The PDK used here is ASAP7 with modified .lib files: the timing, capacitance and power values were changed, while the .lef, .gds and wire RC files are unchanged. All results below are for the modified .lib, and differ from what the original PDK gives.

## src/rtl/btn_cond_pkg.sv

```systemverilog
// rtl/btn_cond_pkg.sv - shared edge-mode encoding and counter width helper
package btn_cond_pkg;

  typedef enum logic [1:0] {
    MODE_RISE   = 2'd0,
    MODE_FALL   = 2'd1,
    MODE_BOTH   = 2'd2,
    MODE_REPEAT = 2'd3
  } edge_mode_e;

  // Bits needed to count 0..n-1, never narrower than one bit.
  function automatic int cnt_w(input int n);
    int w;
    w = $clog2(n);
    return (w < 1) ? 1 : w;
  endfunction

endpackage

```

## src/rtl/btn_channel.sv

```systemverilog
// rtl/btn_channel.sv - one button: synchroniser, debounce, edge trigger, long-press and repeat
module btn_channel
  import btn_cond_pkg::*;
#(
  parameter int DEBOUNCE_CYC = 1000000,
  parameter int HOLD_CYC     = 100000000,
  parameter int REPEAT_CYC   = 20000000
) (
  input  logic       clk,
  input  logic       rst,
  input  logic       i_btn,
  input  logic [1:0] i_edge_mode,
  output logic       o_level,
  output logic       o_trig,
  output logic       o_long
);

  localparam int DW = cnt_w(DEBOUNCE_CYC);
  localparam int HW = cnt_w(HOLD_CYC);
  localparam int RW = cnt_w(REPEAT_CYC);
  localparam logic [DW-1:0] D_LAST = DW'(DEBOUNCE_CYC - 1);
  localparam logic [HW-1:0] H_LAST = HW'(HOLD_CYC - 1);
  localparam logic [RW-1:0] R_LAST = RW'(REPEAT_CYC - 1);

  logic          r_sync0;
  logic          r_sync1;
  logic          r_level;
  logic [DW-1:0] r_dcnt;
  logic [HW-1:0] r_hcnt;
  logic [RW-1:0] r_rcnt;
  logic          r_long_done;
  logic          r_trig;
  logic          r_long;

  logic w_accept;
  logic w_rise;
  logic w_fall;
  logic w_long_hit;
  logic w_rep_hit;
  logic w_trig;

  // A level change is accepted on the edge the mismatch count reaches its limit.
  assign w_accept   = (r_sync1 != r_level) && (r_dcnt == D_LAST);
  assign w_rise     = w_accept &  r_sync1;
  assign w_fall     = w_accept & ~r_sync1;
  // Release on the same edge wins over both long-press and repeat.
  assign w_long_hit = r_level & ~w_fall & ~r_long_done & (r_hcnt == H_LAST);
  assign w_rep_hit  = r_level & ~w_fall & r_long_done & (r_rcnt == R_LAST);

  // Trigger selection uses the mode sampled on this very edge.
  always_comb begin
    w_trig = 1'b0;
    case (i_edge_mode)
      MODE_RISE:   w_trig = w_rise;
      MODE_FALL:   w_trig = w_fall;
      MODE_BOTH:   w_trig = w_rise | w_fall;
      MODE_REPEAT: w_trig = w_rise | w_rep_hit;
      default:     w_trig = 1'b0;
    endcase
  end

  // Two-stage synchroniser for the asynchronous pin.
  always_ff @(posedge clk or negedge rst) begin
    if (!rst) begin
      r_sync0 <= 1'b0;
      r_sync1 <= 1'b0;
    end else begin
      r_sync0 <= i_btn;
      r_sync1 <= r_sync0;
    end
  end

  // Debounce: any return to the current level restarts the stability count.
  always_ff @(posedge clk or negedge rst) begin
    if (!rst) begin
      r_level <= 1'b0;
      r_dcnt  <= '0;
    end else if (r_sync1 == r_level) begin
      r_dcnt  <= '0;
    end else if (w_accept) begin
      r_level <= r_sync1;
      r_dcnt  <= '0;
    end else begin
      r_dcnt  <= r_dcnt + DW'(1);
    end
  end

  // Hold counter runs until long-press fires, then the repeat counter takes over.
  always_ff @(posedge clk or negedge rst) begin
    if (!rst) begin
      r_hcnt      <= '0;
      r_rcnt      <= '0;
      r_long_done <= 1'b0;
    end else if (w_rise || w_fall || !r_level) begin
      r_hcnt      <= '0;
      r_rcnt      <= '0;
      r_long_done <= 1'b0;
    end else if (!r_long_done) begin
      if (w_long_hit) begin
        r_long_done <= 1'b1;
        r_rcnt      <= '0;
      end else begin
        r_hcnt      <= r_hcnt + HW'(1);
      end
    end else if (r_rcnt == R_LAST) begin
      r_rcnt <= '0;
    end else begin
      r_rcnt <= r_rcnt + RW'(1);
    end
  end

  // Registered one-cycle pulses.
  always_ff @(posedge clk or negedge rst) begin
    if (!rst) begin
      r_trig <= 1'b0;
      r_long <= 1'b0;
    end else begin
      r_trig <= w_trig;
      r_long <= w_long_hit;
    end
  end

  assign o_level = r_level;
  assign o_trig  = r_trig;
  assign o_long  = r_long;

endmodule

```

## src/rtl/btn_conditioner.sv

```systemverilog
// rtl/btn_conditioner.sv - multi-channel push-button front end
module btn_conditioner
  import btn_cond_pkg::*;
#(
  parameter int WIDTH        = 4,
  parameter int DEBOUNCE_CYC = 1000000,
  parameter int HOLD_CYC     = 100000000,
  parameter int REPEAT_CYC   = 20000000
) (
  input  logic             clk,
  input  logic             rst,
  input  logic [WIDTH-1:0] btn,
  input  logic [1:0]       edge_mode,
  output logic [WIDTH-1:0] btn_level,
  output logic [WIDTH-1:0] btn_trig,
  output logic [WIDTH-1:0] btn_long
);

  // Independent channels sharing one global edge mode.
  for (genvar g = 0; g < WIDTH; g++) begin : g_ch
    btn_channel #(
      .DEBOUNCE_CYC (DEBOUNCE_CYC),
      .HOLD_CYC     (HOLD_CYC),
      .REPEAT_CYC   (REPEAT_CYC)
    ) u_ch (
      .clk         (clk),
      .rst         (rst),
      .i_btn       (btn[g]),
      .i_edge_mode (edge_mode),
      .o_level     (btn_level[g]),
      .o_trig      (btn_trig[g]),
      .o_long      (btn_long[g])
    );
  end

endmodule

```

## config.mk

```make
export PLATFORM = asap7
export DESIGN_NAME = btn_conditioner
export DESIGN_NICKNAME = d
export VERILOG_FILES = /design/src/rtl/btn_cond_pkg.sv /design/src/rtl/btn_channel.sv /design/src/rtl/btn_conditioner.sv
export SDC_FILE = /design/constraint.sdc
export NUM_CORES = 1
export LEC_CHECK = 0
export ABC_CLOCK_PERIOD_IN_PS = 390
export BC_NLDM_LIB_FILES = /design/modified/asap7sc7p5t_AO_RVT_FF_nldm_211120.lib /design/modified/asap7sc7p5t_INVBUF_RVT_FF_nldm_220122.lib /design/modified/asap7sc7p5t_OA_RVT_FF_nldm_211120.lib /design/modified/asap7sc7p5t_SIMPLE_RVT_FF_nldm_211120.lib /design/modified/asap7sc7p5t_SEQ_RVT_FF_nldm_220123.lib
export BUFFER_PORTS_ARGS = -buffer_cell BUFx3_ASAP7_75t_R
export CAP_MARGIN = 5
export CORE_ASPECT_RATIO = 1.75
export CORE_MARGIN = 1.5
export CORE_UTILIZATION = 35
export CORNER = BC
export DETAILED_ROUTE_END_ITERATION = 8
export PLACE_DENSITY = 0.48
export SKIP_CTS_REPAIR_TIMING = 1
export SYNTH_ARGS = -nofsm -noshare
export SYNTH_HDL_FRONTEND = slang
export SYNTH_SLANG_ARGS = --single-unit
```

## constraint.sdc

```tcl
# times in ps, capacitances in fF
create_clock -name clk -period 390 [get_ports clk]
set_input_delay 39 -clock clk [delete_from_list [all_inputs] [get_ports clk]]
set_output_delay 39 -clock clk [all_outputs]
set_load 5 [all_outputs]
```

## asap7_excerpts/config.mk

```make
# Some lines of asap7/config.mk
# A value set with ?= is a default, which the design's own settings replace.
export DONT_USE_CELLS          = *x1p*_ASAP7* *xp*_ASAP7*
export DONT_USE_CELLS          += SDF* ICG*
export IO_PLACER_H             ?= M4
export IO_PLACER_V             ?= M5
export MIN_ROUTING_LAYER       ?= M2
export MIN_CLK_ROUTING_LAYER   ?= M4
export MAX_ROUTING_LAYER       ?= M7
```

## asap7_excerpts/tech.lef

```lef
# Some lines of asap7/lef/asap7_tech_1x_201209.lef
LAYER M1
  TYPE ROUTING ;
  DIRECTION VERTICAL ;
  PITCH 0.036 ;
  WIDTH 0.018 ;
END M1
LAYER M2
  TYPE ROUTING ;
  DIRECTION HORIZONTAL ;
  WIDTH 0.018 ;
  PITCH 0.045 0.036 ;
END M2
LAYER M3
  TYPE ROUTING ;
  DIRECTION VERTICAL ;
  PITCH 0.036 ;
  WIDTH 0.018 ;
END M3
LAYER M4
  TYPE ROUTING ;
  DIRECTION HORIZONTAL ;
  PITCH 0.048 ;
  WIDTH 0.024 ;
END M4
LAYER M5
  TYPE ROUTING ;
  DIRECTION VERTICAL ;
  PITCH 0.048 ;
  WIDTH 0.024 ;
END M5
LAYER M6
  TYPE ROUTING ;
  DIRECTION HORIZONTAL ;
  PITCH 0.064 ;
  WIDTH 0.032 ;
END M6
LAYER M7
  TYPE ROUTING ;
  DIRECTION VERTICAL ;
  PITCH 0.064 ;
  WIDTH 0.032 ;
  TYPE ROUTING ;
  DIRECTION VERTICAL ;
END M7
# Some lines of asap7/lef/asap7sc7p5t_28_R_1x_220121a.lef
SITE asap7sc7p5t
  CLASS CORE ;
  SIZE 0.054 BY 0.270 ;
END asap7sc7p5t
```

## asap7_excerpts/setRC.tcl

```tcl
# Some lines of asap7/setRC.tcl
# Resistance in kohm and capacitance in fF, per um of wire. Final timing uses extracted values instead.
set_layer_rc -layer M2 -resistance 4.62311E-02 -capacitance 1.84542E-01
set_layer_rc -layer M3 -resistance 3.63251E-02 -capacitance 1.53955E-01
set_layer_rc -layer M4 -resistance 2.03083E-02 -capacitance 1.89434E-01
set_layer_rc -layer M5 -resistance 1.93005E-02 -capacitance 1.71593E-01
set_layer_rc -layer M6 -resistance 1.18619E-02 -capacitance 1.76146E-01
set_layer_rc -layer M7 -resistance 1.25311E-02 -capacitance 1.47030E-01
set_wire_rc -signal -resistance 3.23151E-02 -capacitance 1.73323E-01
set_wire_rc -clock -resistance 5.13971E-02 -capacitance 1.44549E-01
```

## asap7_excerpts/modified/cells.lib

```liberty
/* Modified .lib (not the original ASAP7 values) */
/* Excerpt of the modified library that the flow read. Cells: for some kinds of gate, the type with
   the most instances after synthesis of run 1. It also covers part of the worst setup path after
   layout of run 1. Delay tables are given for some arcs of that path, cut to the rows and columns
   near its slews and loads. Where several tables fit an arc's edges, the slowest sets its delay;
   tables that set no delay on this path are left out. Further tables are examples, with their first
   few index points only. Units and nominal conditions, the same in each file, are given once. Other
   cells, attributes and tables are omitted. */
/* /design/modified/asap7sc7p5t_AO_RVT_FF_nldm_211120.lib (modified) */
library (asap7sc7p5t_AO_RVT_FF_nldm_211120) {
  delay_model : table_lookup;
  capacitive_load_unit (1,ff);
  leakage_power_unit : "1pW";
  time_unit : "1ps";
  voltage_unit : "1V";
  input_threshold_pct_fall : 50;
  input_threshold_pct_rise : 50;
  nom_voltage : 0.77;
  output_threshold_pct_fall : 50;
  output_threshold_pct_rise : 50;
  slew_lower_threshold_pct_fall : 10;
  slew_lower_threshold_pct_rise : 10;
  slew_upper_threshold_pct_fall : 90;
  slew_upper_threshold_pct_rise : 90;
  lu_table_template (delay_template_7x7_x1) {
    variable_1 : input_net_transition;
    variable_2 : total_output_net_capacitance;
  }
  cell (AO21x1_ASAP7_75t_R) {
    area : 0.08748;
    leakage_power () {
      value : 39.3672;
    }
    pin (Y) {
      direction : output;
      function : "(A1 * A2) + (B)";
      timing () {
        related_pin : "A2";
        timing_sense : positive_unate;
        timing_type : combinational;
        cell_fall (delay_template_7x7_x1) {
          index_1 ("10, 20, 40");
          index_2 ("0.72, 1.44");
          values ( \
            "22.4911, 25.7562", \
            "26.4113, 29.7221", \
            "31.9672, 35.373" \
          );
        }
      }
    }
    pin (A1) {
      direction : input;
      capacitance : 0.632408;
      rise_capacitance : 0.632408;
      fall_capacitance : 0.623829;
    }
    pin (A2) {
      direction : input;
      capacitance : 0.646856;
      rise_capacitance : 0.646856;
      fall_capacitance : 0.646681;
    }
    pin (B) {
      direction : input;
      capacitance : 0.647152;
      rise_capacitance : 0.639354;
      fall_capacitance : 0.647152;
    }
  }
}
/* /design/modified/asap7sc7p5t_INVBUF_RVT_FF_nldm_220122.lib (modified) */
library (asap7sc7p5t_INVBUF_RVT_FF_nldm_211120) {
  lu_table_template (delay_template_7x7_x1) {
    variable_1 : input_net_transition;
    variable_2 : total_output_net_capacitance;
  }
  cell (BUFx2_ASAP7_75t_R) {
    area : 0.0729;
    leakage_power () {
      value : 40.0102;
    }
    pin (Y) {
      direction : output;
      function : "A";
      timing () {
        related_pin : "A";
        timing_sense : positive_unate;
        timing_type : combinational;
        cell_rise (delay_template_7x7_x1) {
          index_1 ("5, 10, 20");
          index_2 ("1.44, 2.88");
          values ( \
            "17.1962, 20.2954", \
            "19.2625, 22.3537", \
            "22.9243, 25.9963" \
          );
        }
      }
    }
    pin (A) {
      direction : input;
      capacitance : 0.530879;
      rise_capacitance : 0.530879;
      fall_capacitance : 0.53057;
    }
  }
  cell (INVx1_ASAP7_75t_R) {
    area : 0.04374;
    leakage_power () {
      value : 17.2866;
    }
    pin (Y) {
      direction : output;
      function : "!A";
      timing () {
        related_pin : "A";
        timing_sense : negative_unate;
        timing_type : combinational;
        cell_rise (delay_template_7x7_x1) {
          index_1 ("5, 10, 20");
          index_2 ("0.72, 1.44");
          values ( \
            "5.3025, 7.31871", \
            "6.81146, 9.03558", \
            "8.94693, 11.9012" \
          );
        }
      }
    }
    pin (A) {
      direction : input;
      capacitance : 0.608507;
      rise_capacitance : 0.608473;
      fall_capacitance : 0.608507;
    }
  }
}
/* /design/modified/asap7sc7p5t_OA_RVT_FF_nldm_211120.lib (modified) */
library (asap7sc7p5t_OA_RVT_FF_nldm_211120) {
  lu_table_template (delay_template_7x7_x1) {
    variable_1 : input_net_transition;
    variable_2 : total_output_net_capacitance;
  }
  cell (OA21x2_ASAP7_75t_R) {
    area : 0.10206;
    pin (Y) {
      direction : output;
      function : "(A1 * B) + (A2 * B)";
      timing () {
        related_pin : "B";
        timing_sense : positive_unate;
        timing_type : combinational;
        when : "(A1 * !A2)";
        cell_fall (delay_template_7x7_x1) {
          index_1 ("20, 40, 80");
          index_2 ("1.44, 2.88");
          values ( \
            "23.0815, 26.0085", \
            "29.0646, 32.1832", \
            "37.4375, 40.797" \
          );
        }
      }
    }
    pin (A1) {
      direction : input;
      capacitance : 0.680193;
      rise_capacitance : 0.671132;
      fall_capacitance : 0.680193;
    }
    pin (A2) {
      direction : input;
      capacitance : 0.713339;
      rise_capacitance : 0.713339;
      fall_capacitance : 0.713263;
    }
    pin (B) {
      direction : input;
      capacitance : 0.699953;
      rise_capacitance : 0.699953;
      fall_capacitance : 0.692177;
    }
  }
  cell (OA31x2_ASAP7_75t_R) {
    area : 0.2187;
    pin (Y) {
      direction : output;
      function : "(A1 * B1) + (A2 * B1) + (A3 * B1)";
      timing () {
        related_pin : "A2";
        timing_sense : positive_unate;
        timing_type : combinational;
        cell_fall (delay_template_7x7_x1) {
          index_1 ("20, 40");
          index_2 ("2.88, 5.76");
          values ( \
            "30.4214, 36.0132", \
            "34.786, 40.5819" \
          );
        }
      }
    }
    pin (A1) {
      direction : input;
      capacitance : 1.07454;
      rise_capacitance : 1.0546;
      fall_capacitance : 1.07454;
    }
    pin (A2) {
      direction : input;
      capacitance : 1.07928;
      rise_capacitance : 1.06178;
      fall_capacitance : 1.07928;
    }
    pin (A3) {
      direction : input;
      capacitance : 1.27456;
      rise_capacitance : 1.27456;
      fall_capacitance : 1.27281;
    }
    pin (B1) {
      direction : input;
      capacitance : 0.61178;
      rise_capacitance : 0.61178;
      fall_capacitance : 0.603504;
    }
  }
  cell (OAI21x1_ASAP7_75t_R) {
    area : 0.11664;
    leakage_power () {
      value : 40.2928;
    }
    pin (Y) {
      direction : output;
      function : "(!A1 * !A2) + (!B)";
    }
    pin (A1) {
      direction : input;
      capacitance : 1.36313;
      rise_capacitance : 1.36313;
      fall_capacitance : 1.34741;
    }
    pin (A2) {
      direction : input;
      capacitance : 1.18681;
      rise_capacitance : 1.18537;
      fall_capacitance : 1.18681;
    }
    pin (B) {
      direction : input;
      capacitance : 1.51678;
      rise_capacitance : 1.5161;
      fall_capacitance : 1.51678;
    }
  }
}
/* /design/modified/asap7sc7p5t_SIMPLE_RVT_FF_nldm_211120.lib (modified) */
library (asap7sc7p5t_SIMPLE_RVT_FF_nldm_250407) {
  lu_table_template (delay_template_7x7) {
    variable_1 : input_net_transition;
    variable_2 : total_output_net_capacitance;
  }
  power_lut_template (power_template_7x7) {
    variable_1 : input_transition_time;
    variable_2 : total_output_net_capacitance;
  }
  cell (AND3x1_ASAP7_75t_R) {
    area : 0.08748;
    cell_leakage_power : 26.4377;
    leakage_power () {
      value : 26.4377;
    }
    pin (Y) {
      direction : output;
      function : "(A * B * C)";
      timing () {
        related_pin : "A";
        timing_sense : positive_unate;
        timing_type : combinational;
        cell_rise (delay_template_7x7) {
          index_1 ("5, 10");
          index_2 ("0.72, 1.44, 2.88");
          values ( \
            "21.1654, 24.6053, 30.4792", \
            "22.8528, 26.2735, 32.1383" \
          );
        }
      }
      internal_power () {
        related_pin : "C";
        rise_power (power_template_7x7) {
          index_1 ("5, 10");
          index_2 ("0.72, 1.44, 2.88");
          values ( \
            "0.438171, 0.45007, 0.464429", \
            "0.425251, 0.437022, 0.451426" \
          );
        }
      }
    }
    pin (A) {
      direction : input;
      capacitance : 0.75132;
      rise_capacitance : 0.750285;
      fall_capacitance : 0.75132;
    }
    pin (B) {
      direction : input;
      capacitance : 0.704314;
      rise_capacitance : 0.704314;
      fall_capacitance : 0.691467;
    }
    pin (C) {
      direction : input;
      capacitance : 0.74223;
      rise_capacitance : 0.74223;
      fall_capacitance : 0.7285;
    }
  }
  cell (MAJx2_ASAP7_75t_R) {
    area : 0.13122;
    cell_leakage_power : 76.7821;
    leakage_power () {
      value : 76.7821;
    }
    pin (Y) {
      direction : output;
      function : "(A * B) + (A * C) + (B * C)";
      timing () {
        related_pin : "A";
        timing_sense : positive_unate;
        timing_type : combinational;
        cell_rise (delay_template_7x7) {
          index_1 ("5, 10");
          index_2 ("1.44, 2.88, 5.76");
          values ( \
            "20.2624, 23.3973, 28.7601", \
            "22.0235, 25.1535, 30.5033" \
          );
        }
      }
    }
    pin (A) {
      direction : input;
      capacitance : 0.712896;
      rise_capacitance : 0.712896;
      fall_capacitance : 0.712566;
    }
    pin (B) {
      direction : input;
      capacitance : 1.35076;
      rise_capacitance : 1.33882;
      fall_capacitance : 1.35076;
    }
    pin (C) {
      direction : input;
      capacitance : 1.16322;
      rise_capacitance : 1.16047;
      fall_capacitance : 1.16322;
    }
  }
  cell (NAND2x1_ASAP7_75t_R) {
    area : 0.08748;
    cell_leakage_power : 33.5905;
    leakage_power () {
      value : 33.5905;
    }
    pin (Y) {
      direction : output;
      function : "(!A) + (!B)";
      timing () {
        related_pin : "A";
        timing_sense : negative_unate;
        timing_type : combinational;
        cell_rise (delay_template_7x7) {
          index_1 ("5, 10, 20");
          index_2 ("0.72, 1.44");
          values ( \
            "6.9019, 8.68391", \
            "8.36064, 10.1533", \
            "10.9419, 13.0749" \
          );
        }
      }
    }
    pin (A) {
      direction : input;
      capacitance : 1.29478;
      rise_capacitance : 1.29478;
      fall_capacitance : 1.25437;
    }
    pin (B) {
      direction : input;
      capacitance : 1.29666;
      rise_capacitance : 1.29473;
      fall_capacitance : 1.29666;
    }
  }
  cell (NOR2x1_ASAP7_75t_R) {
    area : 0.08748;
    cell_leakage_power : 33.4872;
    leakage_power () {
      value : 33.4872;
    }
    pin (Y) {
      direction : output;
      function : "(!A * !B)";
      timing () {
        related_pin : "A";
        timing_sense : negative_unate;
        timing_type : combinational;
        cell_rise (delay_template_7x7) {
          index_1 ("5, 10, 20");
          index_2 ("0.72, 1.44");
          values ( \
            "8.44325, 10.794", \
            "9.95984, 12.3856", \
            "11.9137, 14.8059" \
          );
        }
      }
    }
    pin (A) {
      direction : input;
      capacitance : 1.30733;
      rise_capacitance : 1.2633;
      fall_capacitance : 1.30733;
    }
    pin (B) {
      direction : input;
      capacitance : 1.32503;
      rise_capacitance : 1.32503;
      fall_capacitance : 1.32268;
    }
  }
  cell (OR2x2_ASAP7_75t_R) {
    area : 0.08748;
    pin (Y) {
      direction : output;
      function : "(A) + (B)";
      timing () {
        related_pin : "B";
        timing_sense : positive_unate;
        timing_type : combinational;
        cell_fall (delay_template_7x7) {
          index_1 ("40, 80, 160");
          index_2 ("2.88, 5.76, 11.52");
          values ( \
            "28.4403, 32.7083, 40.1898", \
            "35.0624, 39.4352, 46.9658", \
            "44.3382, 48.9243, 56.5936" \
          );
        }
      }
    }
    pin (A) {
      direction : input;
      capacitance : 0.648754;
      rise_capacitance : 0.634507;
      fall_capacitance : 0.648754;
    }
    pin (B) {
      direction : input;
      capacitance : 0.646407;
      rise_capacitance : 0.646407;
      fall_capacitance : 0.645762;
    }
  }
  cell (OR3x1_ASAP7_75t_R) {
    area : 0.08748;
    cell_leakage_power : 34.2191;
    leakage_power () {
      value : 34.2191;
    }
    pin (Y) {
      direction : output;
      function : "(A) + (B) + (C)";
      internal_power () {
        related_pin : "C";
        rise_power (power_template_7x7) {
          index_1 ("5, 10, 20");
          index_2 ("0.72, 1.44, 2.88");
          values ( \
            "0.530286, 0.547639, 0.561882", \
            "0.517085, 0.530884, 0.547228", \
            "0.504701, 0.517041, 0.532249" \
          );
        }
      }
    }
    pin (A) {
      direction : input;
      capacitance : 0.738675;
      rise_capacitance : 0.738675;
      fall_capacitance : 0.737288;
    }
    pin (B) {
      direction : input;
      capacitance : 0.692901;
      rise_capacitance : 0.67965;
      fall_capacitance : 0.692901;
    }
    pin (C) {
      direction : input;
      capacitance : 0.730283;
      rise_capacitance : 0.715474;
      fall_capacitance : 0.730283;
    }
  }
  cell (OR5x1_ASAP7_75t_R) {
    area : 0.11664;
    pin (Y) {
      direction : output;
      function : "(A) + (B) + (C) + (D) + (E)";
      timing () {
        related_pin : "B";
        timing_sense : positive_unate;
        timing_type : combinational;
        cell_fall (delay_template_7x7) {
          index_1 ("40, 80, 160");
          index_2 ("2.88, 5.76");
          values ( \
            "43.9586, 52.6654", \
            "50.5305, 59.424", \
            "61.127, 70.1379" \
          );
        }
      }
    }
    pin (A) {
      direction : input;
      capacitance : 0.641094;
      rise_capacitance : 0.641094;
      fall_capacitance : 0.638943;
    }
    pin (B) {
      direction : input;
      capacitance : 0.5904;
      rise_capacitance : 0.577525;
      fall_capacitance : 0.5904;
    }
    pin (C) {
      direction : input;
      capacitance : 0.588136;
      rise_capacitance : 0.574636;
      fall_capacitance : 0.588136;
    }
    pin (D) {
      direction : input;
      capacitance : 0.588594;
      rise_capacitance : 0.574046;
      fall_capacitance : 0.588594;
    }
    pin (E) {
      direction : input;
      capacitance : 0.634663;
      rise_capacitance : 0.619188;
      fall_capacitance : 0.634663;
    }
  }
  cell (TIEHIx1_ASAP7_75t_R) {
    area : 0.04374;
    cell_leakage_power : 0.354587;
    leakage_power () {
      value : 0.354587;
    }
    pin (H) {
      direction : output;
      function : "1";
    }
  }
  cell (XOR2x2_ASAP7_75t_R) {
    area : 0.16038;
    cell_leakage_power : 63.088;
    leakage_power () {
      value : 63.088;
    }
    pin (Y) {
      direction : output;
      function : "(A * !B) + (!A * B)";
      timing () {
        related_pin : "A";
        timing_sense : non_unate;
        timing_type : combinational;
        cell_rise (delay_template_7x7) {
          index_1 ("5, 10");
          index_2 ("1.44, 2.88, 5.76");
          values ( \
            "23.2362, 25.8367, 30.2636", \
            "24.7122, 27.3169, 31.7429" \
          );
        }
      }
    }
    pin (A) {
      direction : input;
      capacitance : 1.07549;
      rise_capacitance : 0.992217;
      fall_capacitance : 1.07549;
    }
    pin (B) {
      direction : input;
      capacitance : 1.16828;
      rise_capacitance : 1.16828;
      fall_capacitance : 1.16122;
    }
  }
}
/* /design/modified/asap7sc7p5t_SEQ_RVT_FF_nldm_220123.lib (modified) */
library (asap7sc7p5t_SEQ_RVT_FF_nldm_220123) {
  lu_table_template (delay_template_7x7) {
    variable_1 : input_net_transition;
    variable_2 : total_output_net_capacitance;
  }
  power_lut_template (passive_power_template_7x1) {
    variable_1 : input_transition_time;
  }
  cell (DFFASRHQNx1_ASAP7_75t_R) {
    area : 0.37908;
    leakage_power () {
      value : 102.962;
    }
    pin (QN) {
      direction : output;
      function : "IQN";
      timing () {
        related_pin : "CLK";
        timing_sense : non_unate;
        timing_type : rising_edge;
        cell_fall (delay_template_7x7) {
          index_1 ("20, 40, 80");
          index_2 ("2.88, 5.76, 11.52");
          values ( \
            "77.6706, 92.3096, 115.919", \
            "83.9598, 98.6106, 122.234", \
            "92.3377, 106.982, 130.631" \
          );
        }
      }
    }
    pin (CLK) {
      direction : input;
      capacitance : 0.538373;
      rise_capacitance : 0.538373;
      fall_capacitance : 0.538165;
      internal_power () {
        when : "(!D * !RESETN * !SETN * !QN)";
        rise_power (passive_power_template_7x1) {
          index_1 ("5, 10");
          values ( \
            "0.35457, 0.34944" \
          );
        }
      }
    }
    pin (D) {
      direction : input;
      capacitance : 0.667069;
      rise_capacitance : 0.667069;
      fall_capacitance : 0.663947;
    }
    pin (RESETN) {
      direction : input;
      capacitance : 0.859113;
      rise_capacitance : 0.859113;
      fall_capacitance : 0.856324;
    }
    pin (SETN) {
      direction : input;
      capacitance : 1.24597;
      rise_capacitance : 1.24346;
      fall_capacitance : 1.24597;
    }
    ff (IQN,IQNN) {
      clear : "!SETN";
      clocked_on : "CLK";
      next_state : "!D";
      preset : "!RESETN";
    }
  }
}
```

Results with the modified .lib:
# Cells and area after synthesis of run 1, for the excerpt's cell types

Instances and area:

| library cell     | number | total area (µm²) |
|---|---|---|
| DFFASRHQNx1      | 312    | 118.273 |
| INVx1            | 151    | 6.605 |
| OR3x1            | 135    | 11.810 |
| AND3x1           | 125    | 10.935 |
| NAND2x1          | 106    | 9.273 |
| AO21x1           | 90     | 7.873 |
| BUFx2            | 87     | 6.342 |
| OAI21x1          | 82     | 9.564 |
| OR2x2            | 69     | 6.036 |
| NOR2x1           | 59     | 5.161 |
| OR5x1            | 52     | 6.065 |
| XOR2x2           | 39     | 6.255 |
| OA21x2           | 39     | 3.980 |
| OA31x2           | 3      | 0.656 |
| MAJx2            | 2      | 0.262 |
| TIEHIx1          | 1      | 0.044 |
| other types (23) | 363    | 41.363 |
| total            | 1,715  | 250.499 |

# Slew, load and delay along the final worst setup path of run 1

Loads are pin plus wire capacitance. Wire resistance can move a delay away from a plain table lookup.

Path type: register -> register
Clock arrival at the launching flip-flop: 91.2 ps

Arcs:

| library cell | arc     | edge in and out | wire delay to the input (ps) | input transition (ps) | fanout | output load (fF) | arc delay (ps) | arrival at the output (ps) |
|---|---|---|---|---|---|---|---|---|
| DFFASRHQNx1  | CLK->QN | rise->fall      | 0.0                          | 20.5                  | 3      | 3.19             | 79.3           | 170.4 |
| OR5x1        | B->Y    | fall->fall      | 0.2                          | 43.9                  | 6      | 5.20             | 51.5           | 222.1 |
| OR4x1        | B->Y    | fall->fall      | 0.2                          | 36.4                  | 3      | 2.70             | 37.7           | 260.1 |
| OA31x2       | A2->Y   | fall->fall      | 0.2                          | 21.5                  | 4      | 2.94             | 30.7           | 291.0 |
| OA211x2      | C->Y    | fall->fall      | 0.4                          | 18.5                  | 21     | 18.18            | 71.6           | 363.0 |
| OR2x2        | B->Y    | fall->fall      | 4.6                          | 75.5                  | 9      | 7.24             | 40.1           | 407.7 |
| OA21x2       | B->Y    | fall->fall      | 0.8                          | 25.6                  | 2      | 1.57             | 25.0           | 433.5 |
| AO21x1       | A2->Y   | fall->fall      | 0.1                          | 12.6                  | 1      | 0.96             | 24.6           | 458.2 |

Arrival: 458.3 ps
Data required time: 470.9 ps
Setup slack: 12.7 ps

Results with the modified .lib:
==> results of run 1 <==
## routing by layer
layer / wire length (um) / track usage / vias up / part of all wire
M1: - / - / 6427 / -
M2: 1820 / 0.135 / 9800 / 0.36
M3: 2980 / 0.166 / 431 / 0.59
M4: 183 / 0.00765 / 43 / 0.036
M5: 59 / 0.00907 / 0 / 0.012
M6: 0 / 0 / 0 / 0
M7: 0 / 0 / - / 0
## critical path, delay by kind of cell (launching register included)
family	cells	cell delay, ps
AOI/OAI and AO/OA	4	152
DFF	1	79
and+or+nand+nor	3	129
## layout by cell type, fill, tap and decap left out, types with 30 or more instances in the layout
cell / instances
DFFASRHQNx1: 312
NOR2x1: 59
OR5x1: 52
NAND2x1: 106
OA21x2: 39
AOI21x1: 30
INVx1: 151
AND3x1: 125
AND2x2: 83
BUFx3: 125
OR3x1: 135
XNOR2x2: 30
OAI21x1: 82
TIEHIx1: 312
OR4x1: 91
XOR2x2: 39
OR2x2: 69
AO21x1: 90
## cells by family (layout without fill, tap and decap cells)
logic type,count (synthesis),count (layout),synth area share
compound gates,303,303,0.136
xor+xnor,69,69,0.0442
fa+ha+maj,2,2,0.00105
buf+inv,257,340,0.0593
flops,312,312,0.472
other cells,1,312,0.000175
simple gates,771,771,0.288
## cell type report
| cell class | count | area, um2 | share of cell area |
|---|---|---|---|
| clock buffer | 22 | 5.99 | 0.0211 |
| timing repair buffer | 158 | 14.1 | 0.0495 |
| tie | 312 | 13.6 | 0.0480 |
| inverter | 151 | 6.60 | 0.0232 |
| clock inverter | 9 | 0.787 | 0.00277 |
| multi-input combinational | 1145 | 117 | 0.413 |
| tap | 260 | 7.58 | 0.0267 |
| sequential | 312 | 118 | 0.416 |
## worst min path at each step
stage | startpoint | to | depth (start not counted)
final | rst | g_ch[0].u_ch.r_hcnt[21] | 4
after global placement | btn[1] | g_ch[1].u_ch.r_sync0 | 1
after CTS | btn[3] | g_ch[3].u_ch.r_sync0 | 1
after floorplan | rst | g_ch[0].u_ch.o_level | 0
after global routing | rst | g_ch[0].u_ch.r_hcnt[21] | 4
after detailed placement | btn[1] | g_ch[1].u_ch.r_sync0 | 1
## flip-flops by register name, indices dropped and copies added (netlist names)
| signal | cells |
|---|---|
| g_ch.u_ch.o_level | 4 |
| g_ch.u_ch.o_long | 4 |
| g_ch.u_ch.o_trig | 4 |
| g_ch.u_ch.r_dcnt | 80 |
| g_ch.u_ch.r_hcnt | 108 |
| g_ch.u_ch.r_long_done | 4 |
| g_ch.u_ch.r_rcnt | 100 |
| g_ch.u_ch.r_sync0 | 4 |
| g_ch.u_ch.r_sync1 | 4 |
## per-stage QoR
| stage | hold WS [ps] | setup slack, ps | cells |
|---|---|---|---|
| floorplan | 13.3 | 19.9 | 2026 |
| global placement | 37.9 | 26.5 | 2313 |
| detailed placement | 38.0 | 21.2 | 2313 |
| CTS | -70.2 | 17.9 | 2344 |
| global route | 0.798 | 8.85 | 2369 |
| finish | 1.13 | 12.7 | 2369 |
## power groups by stage
stage	sequential (W)	clock, W	combinational, W
after floorplan	0.000732	0	0.0000637
after global placement	0.000731	0	0.000113
after detailed placement	0.000731	0	0.000113
after CTS	0.000708	0.00133	0.000113
after global routing	0.000707	0.00136	0.000130
final	0.000708	0.00130	0.000122
==> qor.csv, run 1 <==
metric;value;unit
RePlAce Congestion;0.545;
Post-synth top cells;DFFASRHQNx1, INVx1, OR3x1;
most common cell in the netlist;DFFASRHQNx1;
design area;284;um2
CTS H-Tree Depth;1;
R2R Path Start;g_ch[0].u_ch.r_dcnt[2];
latest clock arrival within the worst-skew pair;95;ps
fin util;0.401;
crit path max fanout;21;
CP max stage cell;DFFASRHQNx1;
CP Launch Type;flop;
Setup Skew;11.1;ps
Pins Over Slew Limit;0;
Final Cycle Share;0.967;
WP data required;471;ps
Leak;67.1;nW
DR vias/cell;7.05;
Pwr Total;0.00213;W
Setup crit end;g_ch[0].u_ch.r_rcnt[24];
die width;23.2;um
CP Cell Sequence;OR5x1 > OR4x1 > OA31x2 > OA211x2 > OR2x2 > OA21x2 > AO21x1;
number of global-route vias before repair;16087;
Logic pwr share;0.057;
Critical Path Sink Type;flop;
max_slew headroom;0.499;
CP Launch Point;g_ch[0].u_ch.r_dcnt[2];
DR DRC count;0;
largest net degree at the start of global routing;88;
max-cap viol count;0;
vias;16701;
setup violators final;0;
Iter 0 DRT Violations;374;
Final #Nets;2106;
part of the power in the clock network;0.611;
top cells by area, synth;DFFASRHQNx1, OR3x1, AND3x1, OAI21x1, OR4x1;
WS Path Type;flop to flop;
number of library cell types mapped by synthesis;39;
Max Freq;2650;MHz
RSZ-0062 raised after global routing;no;
shortest period the worst path allows;377;ps
reg2reg path depth;7;
Max VDD drop;4.84;mV
internal power;0.00160;W
Netlist Area Pre-Place;250;um2
Sw Pwr;0.000537;W
Total Wirelength;5040;um
Seq pwr share;0.332;
switching share of power;0.252;
final hold viol count;0;
site row count;130;
Fin Setup TNS;0;ps
worst reg2reg setup slack;13;ps
Seq/Total Area, Yosys;0.472;
total gr overflow;0;
ys flop type;DFFASRHQNx1;
Clock Sink Count;312;
share of cells above drive strength 1;0.230;
leading area contributor after synthesis;DFFASRHQNx1;
Core Box Area;709;um2
average wire per standard cell;2.13;um
dpl hpwl;3590;um
die area;892;um2
crit path DAT;458;ps
warnings from Yosys;1;
P&R area growth vs syn;13.5;%
clock-pin slew on the worst setup and hold paths;21;ps
Max Root-Sink Buffers;3;
PD cells;7500;nW/um2
Worst Hold Class;input port to asynchronous set/reset pin;
status;complete, no violations;
DRT Pass-1 Iters;4;
number of port buffers;19;
worst r2r dst;g_ch[0].u_ch.r_rcnt[24];
# IOs;20;
TritonCTS Buffers;18;
total track usage;0.0669;
first-pass GRT wire length;8050;um
# diodes;0;
Initial Util;0.353;
Yosys top cell area share;0.472;
Cell Area, Placed;276;um2
max incr delay on CP;79;ps
FFs w/ async S/R, synth;1.00;
ANT nets after route;0;
Cells after Synth;1715;
pin slew with the least headroom to its limit;160;ps
Die H;38.4;um
CTS tree;done;
Synth Area per Inst;0.146;um2
flops & latches, synth;312;
Fillers;3546;
root buffer cell;BUFx8;
No activity file was read; power rests on OpenSTA's default activity.
==> inputs of run 2 (changes only) <==
--- a/config.mk
+++ b/config.mk
@@ -7,7 +7,7 @@
 export LEC_CHECK = 0
 export ABC_CLOCK_PERIOD_IN_PS = 390
 export BC_NLDM_LIB_FILES = /design/modified/asap7sc7p5t_AO_RVT_FF_nldm_211120.lib /design/modified/asap7sc7p5t_INVBUF_RVT_FF_nldm_220122.lib /design/modified/asap7sc7p5t_OA_RVT_FF_nldm_211120.lib /design/modified/asap7sc7p5t_SIMPLE_RVT_FF_nldm_211120.lib /design/modified/asap7sc7p5t_SEQ_RVT_FF_nldm_220123.lib
-export BUFFER_PORTS_ARGS = -buffer_cell BUFx3_ASAP7_75t_R
+export BUFFER_PORTS_ARGS = -buffer_cell BUFx2_ASAP7_75t_R
 export CAP_MARGIN = 5
 export CORE_ASPECT_RATIO = 1.75
 export CORE_MARGIN = 1.5
Results with the modified .lib:
==> run 2 against run 1 <==
- flip-flop and latch count unchanged
- cell count decreased by 0.42%
- power about the same
- global-route usage is essentially flat
- critical path type unchanged
- highest routed layer unchanged
- worst setup slack better by 1.8 ps
- critical path depth increased by 1
- fmax increased by 0.47%
- via count up 0.70%
- clock skew fell by 3.1 ps
- sequential share of layout area increased by 0.14 points
- non-clock buffer count is 9 lower
==> qor.csv, run 2 (synthesized netlist as in run 1, its figures left out) <==
metric;value;unit
max-cap viol count;0;
Pwr Total;0.00213;W
Die H;38.4;um
design area;283;um2
Final #Nets;2097;
max reg flops;108;
total track usage;0.0667;
DR DRC count;0;
registers with the most flip-flops;g_ch.u_ch.r_hcnt x108, g_ch.u_ch.r_rcnt x100, g_ch.u_ch.r_dcnt x80;
DR vias/cell;7.13;
status;complete, no violations;
RePlAce Congestion;0.561;
smallest hold slack;7.15;ps
post-route setup slack;14.4;ps
Fin Setup TNS;0;ps
clock-pin slew on the worst setup and hold paths;19;ps
most frequent cells in the layout;DFFASRHQNx1, TIEHIx1, INVx1, OR3x1, AND3x1;
CP max stage cell;DFFASRHQNx1;
PD cells;7520;nW/um2
total gr overflow;0;
P&R area growth vs syn;13.1;%
die width;23.2;um
Pins Over Slew Limit;0;
WP data required;479;ps
CP Launch Type;flop;
pre-CTS WS;18.1;ps
number of global-route vias before repair;15948;
number of port buffers;19;
share of cells above drive strength 1;0.227;
Max Freq;2660;MHz
largest net degree at the start of global routing;61;
Top delay family on crit path;simple AND/OR/NAND/NOR gates;
Clock Sink Count;312;
Max VDD drop;5.51;mV
max incr delay on CP;77;ps
crit path max fanout;20;
CTS H-Tree Depth;1;
Max Root-Sink Buffers;3;
die area;892;um2
GRT Max-Usage Layer;M3;
RSZ-0062 raised after global routing;no;
WS Path Type;flop to flop;
average wire per standard cell;2.14;um
Total Wirelength;5040;um
site row count;130;
Largest Register;g_ch.u_ch.r_hcnt;
CP Cell Sequence;OR5x1 > OR2x2 > NOR2x1 > AOI21x1 > AND2x2 > BUFx3 > AO21x1 > OA21x2;
dpl hpwl;3560;um
CTS tree;done;
DRT Pass-1 Iters;4;
grt M4 use;0.00704;
hold path cells;5;
crit path DAT;465;ps
GR Util M2;0.138;
M3 GRT Util;0.162;
ANT nets after route;0;
pin slew with the least headroom to its limit;162;ps
latest clock arrival within the worst-skew pair;92;ps
final hold viol count;0;
Worst Hold Class;input port to flop;
first-pass GRT wire length;8040;um
# IOs;20;
Cell Area, Placed;274;um2
vias;16818;
setup violators final;0;
# diodes;0;
Initial Util;0.353;
Crit path buffers/inverters;1;
root buffer cell;BUFx8;
Leak;66.2;nW
reg2reg path depth;8;
Critical Path Sink Type;flop;
Setup Skew;7.96;ps
Final Cycle Share;0.963;
TritonCTS Buffers;18;
max_slew headroom;0.494;
Iter 0 DRT Violations;260;
Crit path depth;8;
shortest period the worst path allows;376;ps
Core Box Area;709;um2
==> run 2: cell count changes in the layout (fill, tap and decap cells not counted) <==
| cell | delta |
|---|---|
| INVx3 | -2 |
| INVx6 | -1 |
| BUFx6f | -1 |
| BUFx2 | +18 |
| BUFx3 | -26 |
| CKINVDCx5p33 | +1 |
| BUFx8 | +1 |
| INVx5 | +1 |
| BUFx10 | -1 |
==> run 2: cell type report <==
type,count,area (um2)
inverter,151,6.60
fill,3582,426
sequential,312,118
multi-input combinational,1145,117
tap,260,7.58
tie,312,13.6
clock inverter,8,0.948
clock buffer,22,5.99
timing repair buffer,149,12.9
==> run 2: through the flow <==
step | std cells | util
3_5_place_dp | 2304 | 0.387
6_report | 2359 | 0.400
3_3_place_gp | 2304 | 0.387
4_1_cts | 2334 | 0.397
2_1_floorplan | 2026 | -
5_1_grt | 2359 | 0.400
==> run 2: worst register-to-register path, stage by stage, from the launching register on <==
cell	delay, ps
DFFASRHQNx1	77
OR5x1	45
OR2x2	30
NOR2x1	25
AOI21x1	42
AND2x2	40
BUFx3	39
AO21x1	48
OA21x2	27
==> run 2: metal layers <==
metal,wire length (um),part of all wire
M2,1840,0.37
M3,2940,0.58
M4,180,0.036
M5,79,0.016
M6,0,0
M7,0,0
==> run 2: worst paths after layout <==
check                                                to                    from  slack (ps)
worst max register to register  g_ch[1].u_ch.r_hcnt[15]  g_ch[1].u_ch.r_dcnt[3]          14
worst max-delay path            g_ch[1].u_ch.r_hcnt[15]  g_ch[1].u_ch.r_dcnt[3]          14
min in group asynchronous       g_ch[0].u_ch.r_hcnt[18]                     rst          19
worst min register to register     g_ch[0].u_ch.r_sync1    g_ch[0].u_ch.r_sync0          45
max in group asynchronous       g_ch[0].u_ch.r_rcnt[19]                     rst         308
worst min-delay path               g_ch[1].u_ch.r_sync0                  btn[1]           7
==> run 2: power breakdown <==
group | internal (W) | total [W] | switching [W] | leakage (nW)
combinational | 0.0000440 | 0.000119 | 0.0000752 | 46.3
clock | 0.000847 | 0.00130 | 0.000457 | 3.03
sequential | 0.000703 | 0.000708 | 0.00000513 | 16.8
==> inputs of run 3 (changes only) <==
--- a/config.mk
+++ b/config.mk
@@ -5,6 +5,7 @@
 export SDC_FILE = /design/constraint.sdc
 export NUM_CORES = 1
 export LEC_CHECK = 0
+export ABC_AREA = 1
 export ABC_CLOCK_PERIOD_IN_PS = 390
 export BC_NLDM_LIB_FILES = /design/modified/asap7sc7p5t_AO_RVT_FF_nldm_211120.lib /design/modified/asap7sc7p5t_INVBUF_RVT_FF_nldm_220122.lib /design/modified/asap7sc7p5t_OA_RVT_FF_nldm_211120.lib /design/modified/asap7sc7p5t_SIMPLE_RVT_FF_nldm_211120.lib /design/modified/asap7sc7p5t_SEQ_RVT_FF_nldm_220123.lib
 export BUFFER_PORTS_ARGS = -buffer_cell BUFx2_ASAP7_75t_R
Results with the modified .lib:
==> run 3 against run 2 <==
- clock-buffer cell count rose by 7
- synthesized cell count rose by 51%
- cell count rose by 36%
- worst hold slack got worse by 5.6 ps
- via count rose by 19%
- critical path depth rose by 2
- clock skew rose by 1.2 ps
- combinational power barely moved
- core utilization fell by 1.4 points
- register-to-register slack improved by 16 ps
- design area rose by 27%
- highest routed layer unchanged
==> qor.csv, run 3 <==
metric;value;unit
ANT nets after route;0;
# diodes;0;
number of global-route vias before repair;19878;
Final #Nets;2912;
WL M3;3580;um
Synth Area per Inst;0.127;um2
Largest Register;g_ch.u_ch.r_hcnt;
most frequent cells in the layout;NAND2x1, INVx1, DFFASRHQNx1, TIEHIx1, NOR2x1;
Fin Setup TNS;0;ps
Yosys top cell area share;0.359;
top cells by area, synth;DFFASRHQNx1, NAND2x1, XOR2x2, NOR2x1, NAND3x1;
die width;26.2;um
max reg flops;108;
shortest period the worst path allows;360;ps
Pins Over Slew Limit;0;
CP dominant cell by count;NAND2x1;
PD cells;6370;nW/um2
WS Path Type;flop to flop;
first-pass GRT wire length;9850;um
final hold viol count;0;
commonest non-fill, non-tap cell in the layout;NAND2x1;
setup violators final;0;
crit path max fanout;16;
max-cap viol count;0;
latest clock arrival within the worst-skew pair;97;ps
site row count;149;
Total Wirelength;6110;um
share of cells above drive strength 1;0.156;
total gr overflow;0;
# IOs;20;
Initial Util;0.353;
WP data required;464;ps
total track usage;0.0646;
Max VDD drop;4.36;mV
CTS H-Tree Depth;1;
M4 Routed Length;188;um
Iter 0 DRT Violations;268;
Max Freq;2780;MHz
Final Cycle Share;0.922;
Die H;43.6;um
number of port buffers;19;
P&R area growth vs syn;9.05;%
CP max stage cell;DFFASRHQNx1;
pin slew with the least headroom to its limit;301;ps
root buffer cell;BUFx8;
Seq/Total Area, Yosys;0.359;
largest net degree at the start of global routing;100;
max_slew headroom;0.0603;
M2 wire length;2270;um
warnings from Yosys;1;
flops & latches, synth;312;
max incr delay on CP;88;ps
die area;1140;um2
TritonCTS Buffers;20;
RSZ-0062 raised after global routing;no;
dpl hpwl;4470;um
Core Box Area;932;um2
Critical Path Sink Type;flop;
Layout Cells excl Fill;3216;
Post-synth top cells;NAND2x1, INVx1, DFFASRHQNx1;
ys flop type;DFFASRHQNx1;
status;complete, no violations;
DR vias/cell;6.23;
Clock Sink Count;312;
Setup Skew;9.15;ps
CP Launch Type;flop;
average wire per standard cell;1.90;um
Max Root-Sink Buffers;3;
Top delay family on crit path;simple AND/OR/NAND/NOR gates;
Cells after Synth;2585;
CP Cell Sequence;NOR2x2 > NAND2x2 > NOR2x1 > NAND3x1 > NAND2x1 > INVx2 > OAI21x1 > BUFx3 > OR2x2 > NAND2x1;
vias;20035;
RePlAce Congestion;0.556;
most common cell in the netlist;NAND2x1;
leading area contributor after synthesis;DFFASRHQNx1;
placed cells;3152;
FFs w/ async S/R, synth;1.00;
DR DRC count;0;
Worst Hold Class;input port to asynchronous set/reset pin;
Netlist Area Pre-Place;329;um2
crit path DAT;434;ps
DRT Pass-1 Iters;3;
Fillers;4716;
CTS tree;done;
Leak;84.6;nW
clock-pin slew on the worst setup and hold paths;17;ps
number of library cell types mapped by synthesis;33;
registers with the most flip-flops;g_ch.u_ch.r_hcnt x108, g_ch.u_ch.r_rcnt x100, g_ch.u_ch.r_dcnt x80;
Crit path buffers/inverters;2;
## run 3: metrics by stage
step / power, W / setup slack, ps / util / area (um2) / hold WS (ps)
floorplan: 0.000798 / 56.9 / - / 343 / 13.3
finish: 0.00229 / 30.4 / 0.385 / 359 / 1.59
CTS: 0.00231 / 28.9 / 0.383 / 357 / -71.3
global route: 0.00236 / 15.4 / 0.385 / 359 / 1.62
global placement: 0.000839 / 39.3 / 0.375 / 349 / 39.3
detailed placement: 0.000839 / 35.6 / 0.375 / 349 / 39.2
## run 3: area by class of cell
class | instances | area, um2 | area share
multi-input cells | 1777 | 185 | 0.514
inverters | 378 | 16.8 | 0.0467
tie cells | 312 | 13.6 | 0.0380
repair buffers | 103 | 9.40 | 0.0262
clock buffers | 29 | 7.16 | 0.0199
flip-flops and latches | 312 | 118 | 0.329
well taps | 298 | 8.69 | 0.0242
clock inverters | 7 | 0.583 | 0.00162
## run 3: worst paths after layout
check,startpoint,endpoint,slack (ps),cells after the start
max in group asynchronous,rst,g_ch[1].u_ch.r_sync1,285,4
hold / removal,rst,g_ch[3].u_ch.r_rcnt[20],2,4
setup reg to reg,g_ch[3].u_ch.r_dcnt[0],g_ch[3].u_ch.r_hcnt[1],30,10
setup / recovery,g_ch[3].u_ch.r_dcnt[0],g_ch[3].u_ch.r_hcnt[1],30,10
min in group clk,edge_mode[0],g_ch[0].u_ch.o_trig,15,5
hold reg to reg,g_ch[1].u_ch.r_sync0,g_ch[1].u_ch.r_sync1,48,1
## run 3: power breakdown
group | leakage (nW) | switching, W | internal (W)
sequential | 16.9 | 0.00000675 | 0.000703
combinational | 64.4 | 0.0000812 | 0.0000360
clock | 3.43 | 0.000471 | 0.000990
total | 84.6 | 0.000559 | 0.00173
## run 3: worst reg2reg max path: cells and delay by family, from the launching register on
kind	cells	stage delay, ps
AO/OA/AOI/OAI	1	22
buffers and inverters	2	64
flip-flops	1	88
AND/OR/NAND/NOR	7	164
## run 3: logic make-up (layout without fill, tap and decap cells)
family | count (synthesis) | count (layout) | synth area share
XOR/XNOR | 199 | 199 | 0.0969
AND/OR/NAND/NOR | 1503 | 1503 | 0.439
flip-flops | 312 | 312 | 0.359
other | 1 | 312 | 0.000133
AO/OA/AOI/OAI | 75 | 75 | 0.0243
buffers and inverters | 495 | 517 | 0.0805
## run 3: per-layer routing
layer / track usage / share of wire / up-vias
M1: - / - / 8158
M3: 0.158 / 0.59 / 335
M2: 0.133 / 0.37 / 11493
M7: 0 / 0 / -
M5: 0.00881 / 0.012 / 0
M6: 0 / 0 / 0
M4: 0.00716 / 0.031 / 49
